===== src/rtl/direction_ctrl.sv =====
// Multi-channel H-bridge direction controller: deadband decode of sign-magnitude
// setpoints plus a forced brake dead-time on every exit from a driving direction.
module direction_ctrl #(
  parameter int unsigned N_CHANNELS  = 4,
  parameter int unsigned N_DATAWIDTH = 17,
  parameter int unsigned N_DEADBAND  = 255,
  parameter int unsigned N_DEADTIME  = 50000,
  parameter int unsigned N_CNTWIDTH  = 16
) (
  input  logic                              DIRECTION_CTRL_CLOCK_50,
  input  logic                              DIRECTION_CTRL_RESET_InLow,
  input  logic                              DIRECTION_CTRL_ENABLE_InHigh,
  input  logic [N_CHANNELS*N_DATAWIDTH-1:0] DIRECTION_CTRL_W_InBus,
  output logic [2*N_CHANNELS-1:0]           DIRECTION_CTRL_CONTROL_OutBus,
  output logic [N_CHANNELS-1:0]             DIRECTION_CTRL_BUSY_OutBus
);

  typedef enum logic [1:0] {S_STOP, S_FWD, S_REV, S_DEAD} state_t;
  typedef enum logic [1:0] {REQ_ZERO, REQ_FWD, REQ_REV} req_t;

  localparam logic [N_DATAWIDTH-2:0] DEADBAND  = (N_DATAWIDTH-1)'(N_DEADBAND);
  localparam logic [N_CNTWIDTH-1:0]  CNT_LOAD  = N_CNTWIDTH'(N_DEADTIME - 1);
  localparam logic [1:0]             CODE_FWD  = 2'b01;
  localparam logic [1:0]             CODE_REV  = 2'b10;
  localparam logic [1:0]             CODE_STOP = 2'b11;

  for (genvar i = 0; i < N_CHANNELS; i++) begin : g_ch
    logic [N_DATAWIDTH-1:0] w;
    logic [N_DATAWIDTH-2:0] mag;
    logic                   sign;
    req_t                   req;
    state_t                 state;
    logic [N_CNTWIDTH-1:0]  cnt;
    logic [1:0]             control;
    logic                   busy;

    assign w    = DIRECTION_CTRL_W_InBus[i*N_DATAWIDTH +: N_DATAWIDTH];
    assign mag  = w[N_DATAWIDTH-2:0];
    assign sign = w[N_DATAWIDTH-1];

    // Negative zero falls into the deadband because only the magnitude is compared.
    always_comb begin
      req = REQ_ZERO;
      if (mag > DEADBAND) begin
        req = sign ? REQ_REV : REQ_FWD;
      end
    end

    // Outputs are registered alongside the state so they always match its Moore decode.
    always_ff @(posedge DIRECTION_CTRL_CLOCK_50 or negedge DIRECTION_CTRL_RESET_InLow) begin
      if (!DIRECTION_CTRL_RESET_InLow) begin
        state   <= S_STOP;
        cnt     <= '0;
        control <= CODE_STOP;
        busy    <= 1'b0;
      end else if (!DIRECTION_CTRL_ENABLE_InHigh) begin
        state   <= S_DEAD;
        cnt     <= CNT_LOAD;
        control <= CODE_STOP;
        busy    <= 1'b1;
      end else begin
        case (state)
          S_STOP: begin
            case (req)
              REQ_FWD: begin
                state   <= S_FWD;
                control <= CODE_FWD;
              end
              REQ_REV: begin
                state   <= S_REV;
                control <= CODE_REV;
              end
              default: ;
            endcase
          end
          S_FWD: begin
            if (req != REQ_FWD) begin
              state   <= S_DEAD;
              cnt     <= CNT_LOAD;
              control <= CODE_STOP;
              busy    <= 1'b1;
            end
          end
          S_REV: begin
            if (req != REQ_REV) begin
              state   <= S_DEAD;
              cnt     <= CNT_LOAD;
              control <= CODE_STOP;
              busy    <= 1'b1;
            end
          end
          S_DEAD: begin
            if (cnt != '0) begin
              cnt <= cnt - N_CNTWIDTH'(1);
            end else begin
              busy <= 1'b0;
              case (req)
                REQ_FWD: begin
                  state   <= S_FWD;
                  control <= CODE_FWD;
                end
                REQ_REV: begin
                  state   <= S_REV;
                  control <= CODE_REV;
                end
                default: begin
                  state   <= S_STOP;
                  control <= CODE_STOP;
                end
              endcase
            end
          end
          default: begin
            state   <= S_STOP;
            cnt     <= '0;
            control <= CODE_STOP;
            busy    <= 1'b0;
          end
        endcase
      end
    end

    assign DIRECTION_CTRL_CONTROL_OutBus[2*i +: 2] = control;
    assign DIRECTION_CTRL_BUSY_OutBus[i]           = busy;
  end

endmodule


===== config.mk =====
export PLATFORM = asap7
export DESIGN_NAME = direction_ctrl
export DESIGN_NICKNAME = d
export VERILOG_FILES = /design/src/rtl/direction_ctrl.sv
export SDC_FILE = /design/constraint.sdc
export NUM_CORES = 1
export LEC_CHECK = 0
export BUFFER_PORTS_ARGS = -buffer_cell BUFx2_ASAP7_75t_R
export CELL_PAD_IN_SITES_DETAIL_PLACEMENT = 1
export CELL_PAD_IN_SITES_GLOBAL_PLACEMENT = 1
export CORE_ASPECT_RATIO = 0.5
export CORE_MARGIN = 0.5
export CORE_UTILIZATION = 50
export CORNER = TC
export DETAILED_ROUTE_END_ITERATION = 6
export MAX_ROUTING_LAYER = M5
export PLACE_DENSITY_LB_ADDON = 0.1
export SYNTH_ARGS = -nofsm -noshare
export SYNTH_HDL_FRONTEND = slang
export SYNTH_SLANG_ARGS = --single-unit

===== constraint.sdc =====
# times in ps, capacitances in fF
create_clock -name DIRECTION_CTRL_CLOCK_50 -period 478 [get_ports DIRECTION_CTRL_CLOCK_50]
set_input_delay 0 -clock DIRECTION_CTRL_CLOCK_50 [delete_from_list [all_inputs] [get_ports DIRECTION_CTRL_CLOCK_50]]
set_output_delay 0 -clock DIRECTION_CTRL_CLOCK_50 [all_outputs]
set_load 1 [all_outputs]

==> metrics.yaml, run 1 <==
outcome:
  outcome: "finished clean"
cts:
  post-cts-setup-buffers: 0
  clockBufferDepth: 2
  cts_sinks: 84
  cts_tree: "done"
  htree_levels: 3
  root_buffer: "BUFx4"
  clk_latency_ps: 65
  cts_buffers: 9
  cts.clk_slew.worst_paths_ps: 25
detailed_routing:
  m4_length_um: 95
  drt-wirelength-per-cell_um: 1.99
  first_pass_iters: 3
  viasPerCell: 7.60
  drc_errors: 0
  vias: 5809
  wl_m2_um: 630
  drtIter0Drc: 94
  wl_m3_um: 756
  ant_nets: 0
  wl_mm: 1.52
final_layout:
  final_nets: 768
  drive_above_1_share_pct: 26.3
  area_growth_pct: 12.9
  fin_area_um2: 86.7
  final_cell_mix: "DFFASRHQNx1 (84), TIEHIx1 (84), AO21x1 (67)"
  instances_no_fill: 764
  fin_util_pct: 57.5
  num_antenna_cells: 0
timing:
  finalSetupTns_ps: 0
  fin_worst_skew_ps: 4.69
  drv_slew: 0
  fmax_mhz: 2760
  fin_crit_ps: 362
  whs_ps: 2.56
  layout_setup_ws_ps: 116
  slew_headroom_pct: 33.3
  finalHoldViolations: 0
  finalSetupViolations: 0
  fin_crit_sh_pct: 75.8
  rsz0062_at_grt: "no"
  worst_pin_slew_ps: 213
setup_path:
  startpoint_type: "flip-flop"
  cp-end-kind: "flip-flop"
  cp_max_fo: 16
  cp_num_buf_inv: 0
  crit_arrival_ps: 410
  cp_slowest_cell: "DFFASRHQNx1"
  slowest_delay_ps: 91
  crit_chain: "AND5x2 -> AND4x1 -> AND3x1 -> OA21x2 -> AO21x1 -> AO32x1"
  path_class: "flip-flop to flip-flop"
  cp_data_required_time_ps: 525
  cp_top_family: "simple AND/OR/NAND/NOR gates"
floorplan:
  die_h_um: 9.76
  io_pins: 83
  die_area_um2: 181
  die_w_um: 18.5
  initial_utilization_pct: 51.0
  placeableCoreArea_um2: 151
  std_cell_rows: 32
global_route:
  grt_pass1_wl_mm: 2.52
  grt_max_degree: 42
  overflow: 0
  grt_usage_pct: 13.7
  grt_pass1_vias: 5451
logic_synthesis:
  synth_ff_type: "DFFASRHQNx1"
  ys_seq_elements: 84
  synth_cells: 562
  synth_cell_types: 37
  async_flop_share_pct: 100
  synth-seq-area-share_pct: 41.5
  syn_area_um2: 76.8
  syn_area_per_cell_um2: 0.137
  yosysWarnings: 1
power:
  power.total_mw: 0.489
  pwr-share-seq_pct: 41.8
  p_int_mw: 0.307
  irDropWorstVdd_uv: 1770
  p_sw_mw: 0.182
  power.density_mw_per_mm2: 5630
  p_leak_nw: 64.8
  pwr-share-comb_pct: 30.8
  clkPwrFrac_pct: 27.5
  p_sw_share_pct: 37.3
placed_design:
  dp_hpwl_mm: 1.04
  gp_congestion: 0.574
  place_ws_ps: 120
  dpl_cell_area_um2: 84.1
  port_buffers: 50
  place_inst: 737
min_path:
  min_path_type: "input pin to async pin"
flow_run:
  max_cap_violations: 0
## Yosys cell counts, types with 3 or more instances
library cell  count  area, um^2
OA21x2           30        3.06
OAI21x1          17        1.98
OR2x2            12        1.05
NOR2x1           29        2.54
BUFx6f            4       0.583
XOR2x2            3       0.481
BUFx3             3       0.262
OR4x1             9       0.919
OR3x1            14        1.22
AO32x1            7       0.816
AND5x1           11        1.28
DFFASRHQNx1      84        31.8
INVx1            62        2.71
AND2x2           29        2.54
AND4x1           22        2.25
BUFx2            18        1.31
AO21x1           67        5.86
NAND2x1          24        2.10
AOI21x1          35        4.08
AND3x1           30        2.62
AOI22x1           4       0.583
OAI22x1           9        1.31
AO22x1            4       0.525
OA211x2          18        2.10
## final cells by class
type	count	area [um^2]
Multi-Input combinational cell	390	40.0
Sequential cell	84	31.8
Clock buffer	12	1.53
Timing Repair Buffer	66	4.87
Clock inverter	2	0.190
Tap cell	64	1.87
Inverter	62	2.71
Fill cell	1111	64.0
Tie cell	84	3.67
## final timing paths
kind,startpoint,endpoint,slack [ps],cells past startpoint
max,g_ch[1].cnt[0],g_ch[1].cnt[13],116,6
min,DIRECTION_CTRL_RESET_InLow,g_ch[2].control[0],3,5
min in group DIRECTION_CTRL_CLOCK_50,DIRECTION_CTRL_W_InBus[16],g_ch[0].state[0],3,5
max in group asynchronous,DIRECTION_CTRL_RESET_InLow,g_ch[1].control[1],339,5
min reg2reg,g_ch[1].control[0],g_ch[1].control[0],57,1
max reg2reg,g_ch[1].cnt[0],g_ch[1].cnt[13],116,6
## power by group through the flow
stage	clock network [mW]	logic, mW	registers, mW
floorplan	0	0.130	0.203
CTS	0.136	0.150	0.204
finish	0.134	0.150	0.204
global placement	0	0.146	0.209
detailed placement	0	0.148	0.209
global route	0.141	0.158	0.206
## per-layer routing
layer	GRT usage [%]	up-vias	part of all wire [%]
M7	-	-	0
M6	-	0	0
M5	2.10	0	2.4
M4	2.73	52	6.3
M3	20.7	246	50
M2	25.9	3326	41
M1	-	2185	-
## cells by family after synthesis
| group | share of synthesized area, % |
|---|---|
| AOI/OAI and AO/OA | 27.4 |
| buffers and inverters | 6.34 |
| DFF | 41.5 |
| xor gates and xnor gates | 1.04 |
| other | 0.0570 |
| and+or+nand+nor | 23.7 |
## sequential cells by signal (all words and copies together) (netlist names)
name          cells
g_ch.state        8
g_ch.cnt         64
g_ch.control      8
g_ch.busy         4
## timing repair
item	in CTS	in global routing
hold buffers	13	0
hold endpoints to repair	57	0
gates resized for setup	0	0
## worst min-delay path, delay by kind of cell
family	cells	cell delay, ps
buf+inv	5	94
No activity file was read; power rests on OpenSTA's default activity.
==> inputs of run 2 (changes only) <==
- CORE_UTILIZATION: 50 -> 47
- clock period: 478 -> 360 ps (I/O delays scaled with it)
==> run 2 against run 1 <==
Net effect: total power is 34% higher; register-to-register slack worse by 79 ps; utilization is 2.7 points lower; clock skew is 0.43 ps higher; sequential power is 31% higher; highest routed layer unchanged.
==> metrics.yaml, run 2 (synthesized netlist as in run 1, its figures left out) <==
outcome:
  outcome: "finished clean"
placed_design:
  dp_hpwl_mm: 1.08
  port_buffers: 50
  gp_congestion: 0.578
setup_path:
  crit_top_cell: "OR2x2"
  slowest_delay_ps: 76
  cp_max_fo: 8
  startpoint_type: "flip-flop"
  cp_data_required_time_ps: 410
  rr_worst_depth: 6
  cp_slowest_cell: "DFFASRHQNx1"
  cp-end-kind: "flip-flop"
  crit_arrival_ps: 373
  rrSetupSlack_ps: 37
  crit_chain: "AND5x1 -> AND3x1 -> AND5x2 -> OR2x2 -> OA211x2 -> OR2x2"
  path_class: "flip-flop to flip-flop"
cts:
  htree_levels: 3
  cts.clk_slew.worst_paths_ps: 28
  cts_tree: "done"
  cts_resized: 0
  post-cts-setup-buffers: 0
  cts_sinks: 84
  root_buffer: "BUFx4"
  cts_buffers: 9
  ctsHoldBuffers: 15
  clk_latency_ps: 66
  clockBufferDepth: 2
global_route:
  grt_usage_pct: 13.0
  grt_pass1_wl_mm: 2.50
  grt_pass1_vias: 5412
  grt_max_degree: 42
  overflow: 0
  use_m4_pct: 2.03
  grt_most_used_layer: "M2"
  m3_usage_pct: 20.7
  grt_use_m2_pct: 23.9
min_path:
  min_path_type: "input pin to flip-flop"
  hold_path_depth: 5
timing:
  fmax_mhz: 3090
  fin_crit_ps: 323
  finalHoldViolations: 0
  worst_pin_slew_ps: 222
  fin_crit_sh_pct: 89.9
  finalSetupViolations: 0
  fin_worst_skew_ps: 5.11
  finalSetupTns_ps: 0
  drv_slew: 0
  slew_headroom_pct: 30.7
  rsz0062_at_grt: "no"
floorplan:
  placeableCoreArea_um2: 161
  io_pins: 83
  initial_utilization_pct: 47.8
  die_area_um2: 192
  std_cell_rows: 33
  die_h_um: 10.0
  die_w_um: 19.1
power:
  pwr-share-comb_pct: 31.5
  p_sw_mw: 0.249
  pwr-share-seq_pct: 41.0
  power.density_mw_per_mm2: 7420
  clkPwrFrac_pct: 27.4
  power.total_mw: 0.654
  p_leak_nw: 66.6
  p_sw_share_pct: 38.1
  irDropWorstVdd_uv: 1910
  p_int_mw: 0.404
final_layout:
  num_antenna_cells: 0
  largest_registers: "g_ch.cnt: 64 flops, g_ch.control: 8 flops, g_ch.state: 8 flops"
  final_cell_mix: "DFFASRHQNx1 (84), TIEHIx1 (84), AO21x1 (67)"
  final_nets: 781
  area_growth_pct: 14.8
  max_flop_register: "g_ch.cnt"
  largest_reg_flops: 64
  drive_above_1_share_pct: 27.8
detailed_routing:
  ant_nets: 0
  drtIter0Drc: 145
  first_pass_iters: 3
  drt-wirelength-per-cell_um: 1.97
  vias: 5844
  wl_mm: 1.54
  drc_errors: 0
  viasPerCell: 7.48
flow_run:
  max_cap_violations: 0
## run 2: cell types whose count changed in the layout (fill, tap and decap cells not counted)
cell          change
INVx3             +2
BUFx3            +10
CKINVDCx5p33      +1
BUFx2             +3
INVx5             -1
BUFx10            -1
BUFx6f            +1
## run 2: through the flow
step	std cells	hold WS (ps)	area, um^2	utilization [%]	setup slack [ps]
2_1_floorplan	645	-26.7	80.4	-	47.7
3_3_place_gp	750	25.9	85.1	53.0	44.0
3_5_place_dp	750	25.6	85.1	53.0	41.4
4_1_cts	781	0.308	88.2	54.9	37.1
5_1_grt	781	0.991	88.2	54.9	29.6
6_report	781	1.63	88.2	54.9	36.5
## run 2: final cells by class
cell class,count,area [um^2]
tap,66,1.92
timing repair buffer,79,6.04
inverter,62,2.71
clock inverter,4,0.554
multi-input combinational,390,40.0
fill,1163,72.5
sequential,84,31.8
clock buffer,12,1.40
tie,84,3.67
## run 2: path summary, 6_finish.rpt
kind	start	end
min in group asynchronous	DIRECTION_CTRL_RESET_InLow	g_ch[3].cnt[2]
max in group asynchronous	DIRECTION_CTRL_RESET_InLow	g_ch[2].control[1]
setup reg to reg	g_ch[0].cnt[3]	g_ch[0].cnt[12]
hold reg to reg	g_ch[3].cnt[15]	g_ch[3].cnt[15]
setup / recovery	g_ch[0].cnt[3]	g_ch[0].cnt[12]
hold / removal	DIRECTION_CTRL_W_InBus[16]	g_ch[0].state[0]
## run 2: critical path: cells and delay by family (launching register included)
kind	cells	cell delay [ps]
DFF	1	76
AOI/OAI and AO/OA	1	31
and+or+nand+nor	5	200
## run 2: metal layers
metal / routed length (um) / vias up / part of all wire, %
M1: - / 2213 / -
M2: 634 / 3345 / 41
M4: 98 / 47 / 6.4
M7: 0 / - / 0
M3: 772 / 239 / 50
M6: 0 / 0 / 0
M5: 35 / 0 / 2.3
## run 2: power groups by stage
stage / Combinational (mW) / Sequential [mW] / Clock (mW)
after floorplan: 0.172 / 0.269 / 0
after global placement: 0.200 / 0.275 / 0
after detailed placement: 0.203 / 0.276 / 0
after CTS: 0.206 / 0.268 / 0.181
after global routing: 0.217 / 0.270 / 0.189
final: 0.206 / 0.268 / 0.179
==> inputs of run 3 (changes only) <==
- CELL_PAD_IN_SITES_DETAIL_PLACEMENT: 1 -> unset
- CELL_PAD_IN_SITES_GLOBAL_PLACEMENT: 1 -> unset
- CORE_UTILIZATION: 47 -> 55
- PLACE_DENSITY: unset -> 0.78
- PLACE_DENSITY_LB_ADDON: 0.1 -> unset
==> run 3 against run 2 <==
Net effect: highest routed layer unchanged; flip-flop and latch count did not move; critical path depth did not move; combinational power barely moved; clock-buffer cell count did not move; register-to-register slack barely moved; first-iteration DRC count fell by 22%.
==> metrics.yaml, run 3 (synthesized netlist as in run 1, its figures left out) <==
outcome:
  outcome: "finished clean"
detailed_routing:
  m4_length_um: 119
  viasPerCell: 7.53
  drtIter0Drc: 113
  first_pass_iters: 3
  wl_m3_um: 709
  wl_m2_um: 542
  wl_mm: 1.41
  drc_errors: 0
  ant_nets: 0
  vias: 5819
  drt-wirelength-per-cell_um: 1.83
timing:
  fmax_mhz: 3090
  worst_pin_slew_ps: 263
  drv_slew: 0
  finalSetupTns_ps: 0
  slew_headroom_pct: 17.9
  fin_crit_ps: 324
  fin_worst_skew_ps: 5.64
  finalSetupViolations: 0
  fin_crit_sh_pct: 90.0
  rsz0062_at_grt: "no"
  finalHoldViolations: 0
  whs_ps: 2.17
final_layout:
  final_cell_mix: "DFFASRHQNx1 (84), TIEHIx1 (84), AO21x1 (67)"
  final_nets: 780
  largest_registers: "g_ch.cnt: 64 flops, g_ch.control: 8 flops, g_ch.state: 8 flops"
  drive_above_1_share_pct: 27.6
  largest_reg_flops: 64
  num_antenna_cells: 0
  max_flop_register: "g_ch.cnt"
  area_growth_pct: 14.0
  n_fill_cell: 718
global_route:
  grt_most_used_layer: "M2"
  overflow: 0
  grt_pass1_wl_mm: 2.37
  grt_usage_pct: 13.9
  m3_usage_pct: 21.5
  grt_use_m2_pct: 25.4
  grt_pass1_vias: 5304
  grt_max_degree: 54
  use_m4_pct: 2.81
power:
  power.density_mw_per_mm2: 7340
  irDropWorstVdd_uv: 3680
  p_leak_nw: 66.4
placed_design:
  port_buffers: 50
  gp_congestion: 0.594
  dp_hpwl_um: 982
setup_path:
  crit_arrival_ps: 372
  cp-end-kind: "flip-flop"
  path_class: "flip-flop to flip-flop"
  startpoint_type: "flip-flop"
  cp_data_required_time_ps: 408
  cp_max_fo: 8
floorplan:
  die_h_um: 9.36
  die_w_um: 17.7
  std_cell_rows: 30
  io_pins: 83
  die_area_um2: 166
  initial_utilization_pct: 57.0
  placeableCoreArea_um2: 135
cts:
  cts_buffers: 9
  cts_sinks: 84
  clk_latency_ps: 66
  cts.clk_slew.worst_paths_ps: 29
  clockBufferDepth: 2
  cts_tree: "done"
  cts_resized: 0
  root_buffer: "BUFx4"
  htree_levels: 3
flow_run:
  max_cap_violations: 0
min_path:
  min_path_type: "input pin to flip-flop"
run 3: metal layers:
layer | up-vias | share of wire (%)
M1 | 2210 | -
M3 | 296 | 50
M2 | 3259 | 38
M7 | - | 0
M6 | 0 | 0
M5 | 0 | 2.7
M4 | 54 | 8.4
run 3: metrics by stage:
| step | setup slack (ps) | area (um^2) | power [mW] | instances | utilization [%] |
|---|---|---|---|---|---|
| after floorplan | 47.7 | 80.4 | 0.441 | 645 | - |
| after global placement | 47.7 | 84.9 | 0.473 | 743 | 63.0 |
| after detailed placement | 45.4 | 84.9 | 0.477 | 743 | 63.0 |
| after CTS | 39.5 | 87.6 | 0.643 | 773 | 65.0 |
| after global routing | 31.8 | 87.6 | 0.663 | 773 | 65.0 |
| final | 36.0 | 87.6 | 0.643 | 773 | 65.0 |
run 3: final timing paths:
kind / slack [ps] / cells after the start / to / from
min in group asynchronous: 13 / 6 / g_ch[3].cnt[14] / DIRECTION_CTRL_RESET_InLow
setup reg to reg: 36 / 6 / g_ch[0].cnt[12] / g_ch[0].cnt[2]
setup / recovery: 36 / 6 / g_ch[0].cnt[12] / g_ch[0].cnt[2]
max in group asynchronous: 239 / 6 / g_ch[1].cnt[15] / DIRECTION_CTRL_RESET_InLow
hold / removal: 2 / 5 / g_ch[0].control[0] / DIRECTION_CTRL_W_InBus[16]
hold reg to reg: 57 / 1 / g_ch[1].cnt[15] / g_ch[1].cnt[15]
run 3: final cells by class:
type                       instances  area, um^2  share of cell area, %
clock buffer                      12        1.37                   1.56
inverter                          62        2.71                   3.10
sequential                        84        31.8                   36.4
multi-input combinational        390        40.0                   45.7
timing repair buffer              78        5.95                   6.79
tap                               60        1.75                   2.00
clock inverter                     3       0.248                  0.283
tie                               84        3.67                   4.20
run 3: timing repair:
action,4_1_cts,5_1_grt
hold endpoints to repair,69,0
hold buffers,15,0
setup buffers,0,0
run 3: worst max-delay path, stage by stage (launching register included):
cell	delay, ps
DFFASRHQNx1	76
AND5x1	61
AND3x1	37
AND5x2	48
OR2x2	33
OA211x2	31
OR2x2	19
run 3: report_power, final:
part | internal (mW) | switching (mW) | leakage [nW] | total [mW]
sequential | 0.241 | 0.0279 | 15.3 | 0.269
clock | 0.0724 | 0.0964 | 1.97 | 0.169
combinational | 0.0869 | 0.118 | 49.1 | 0.205
total | 0.400 | 0.243 | 66.4 | 0.643
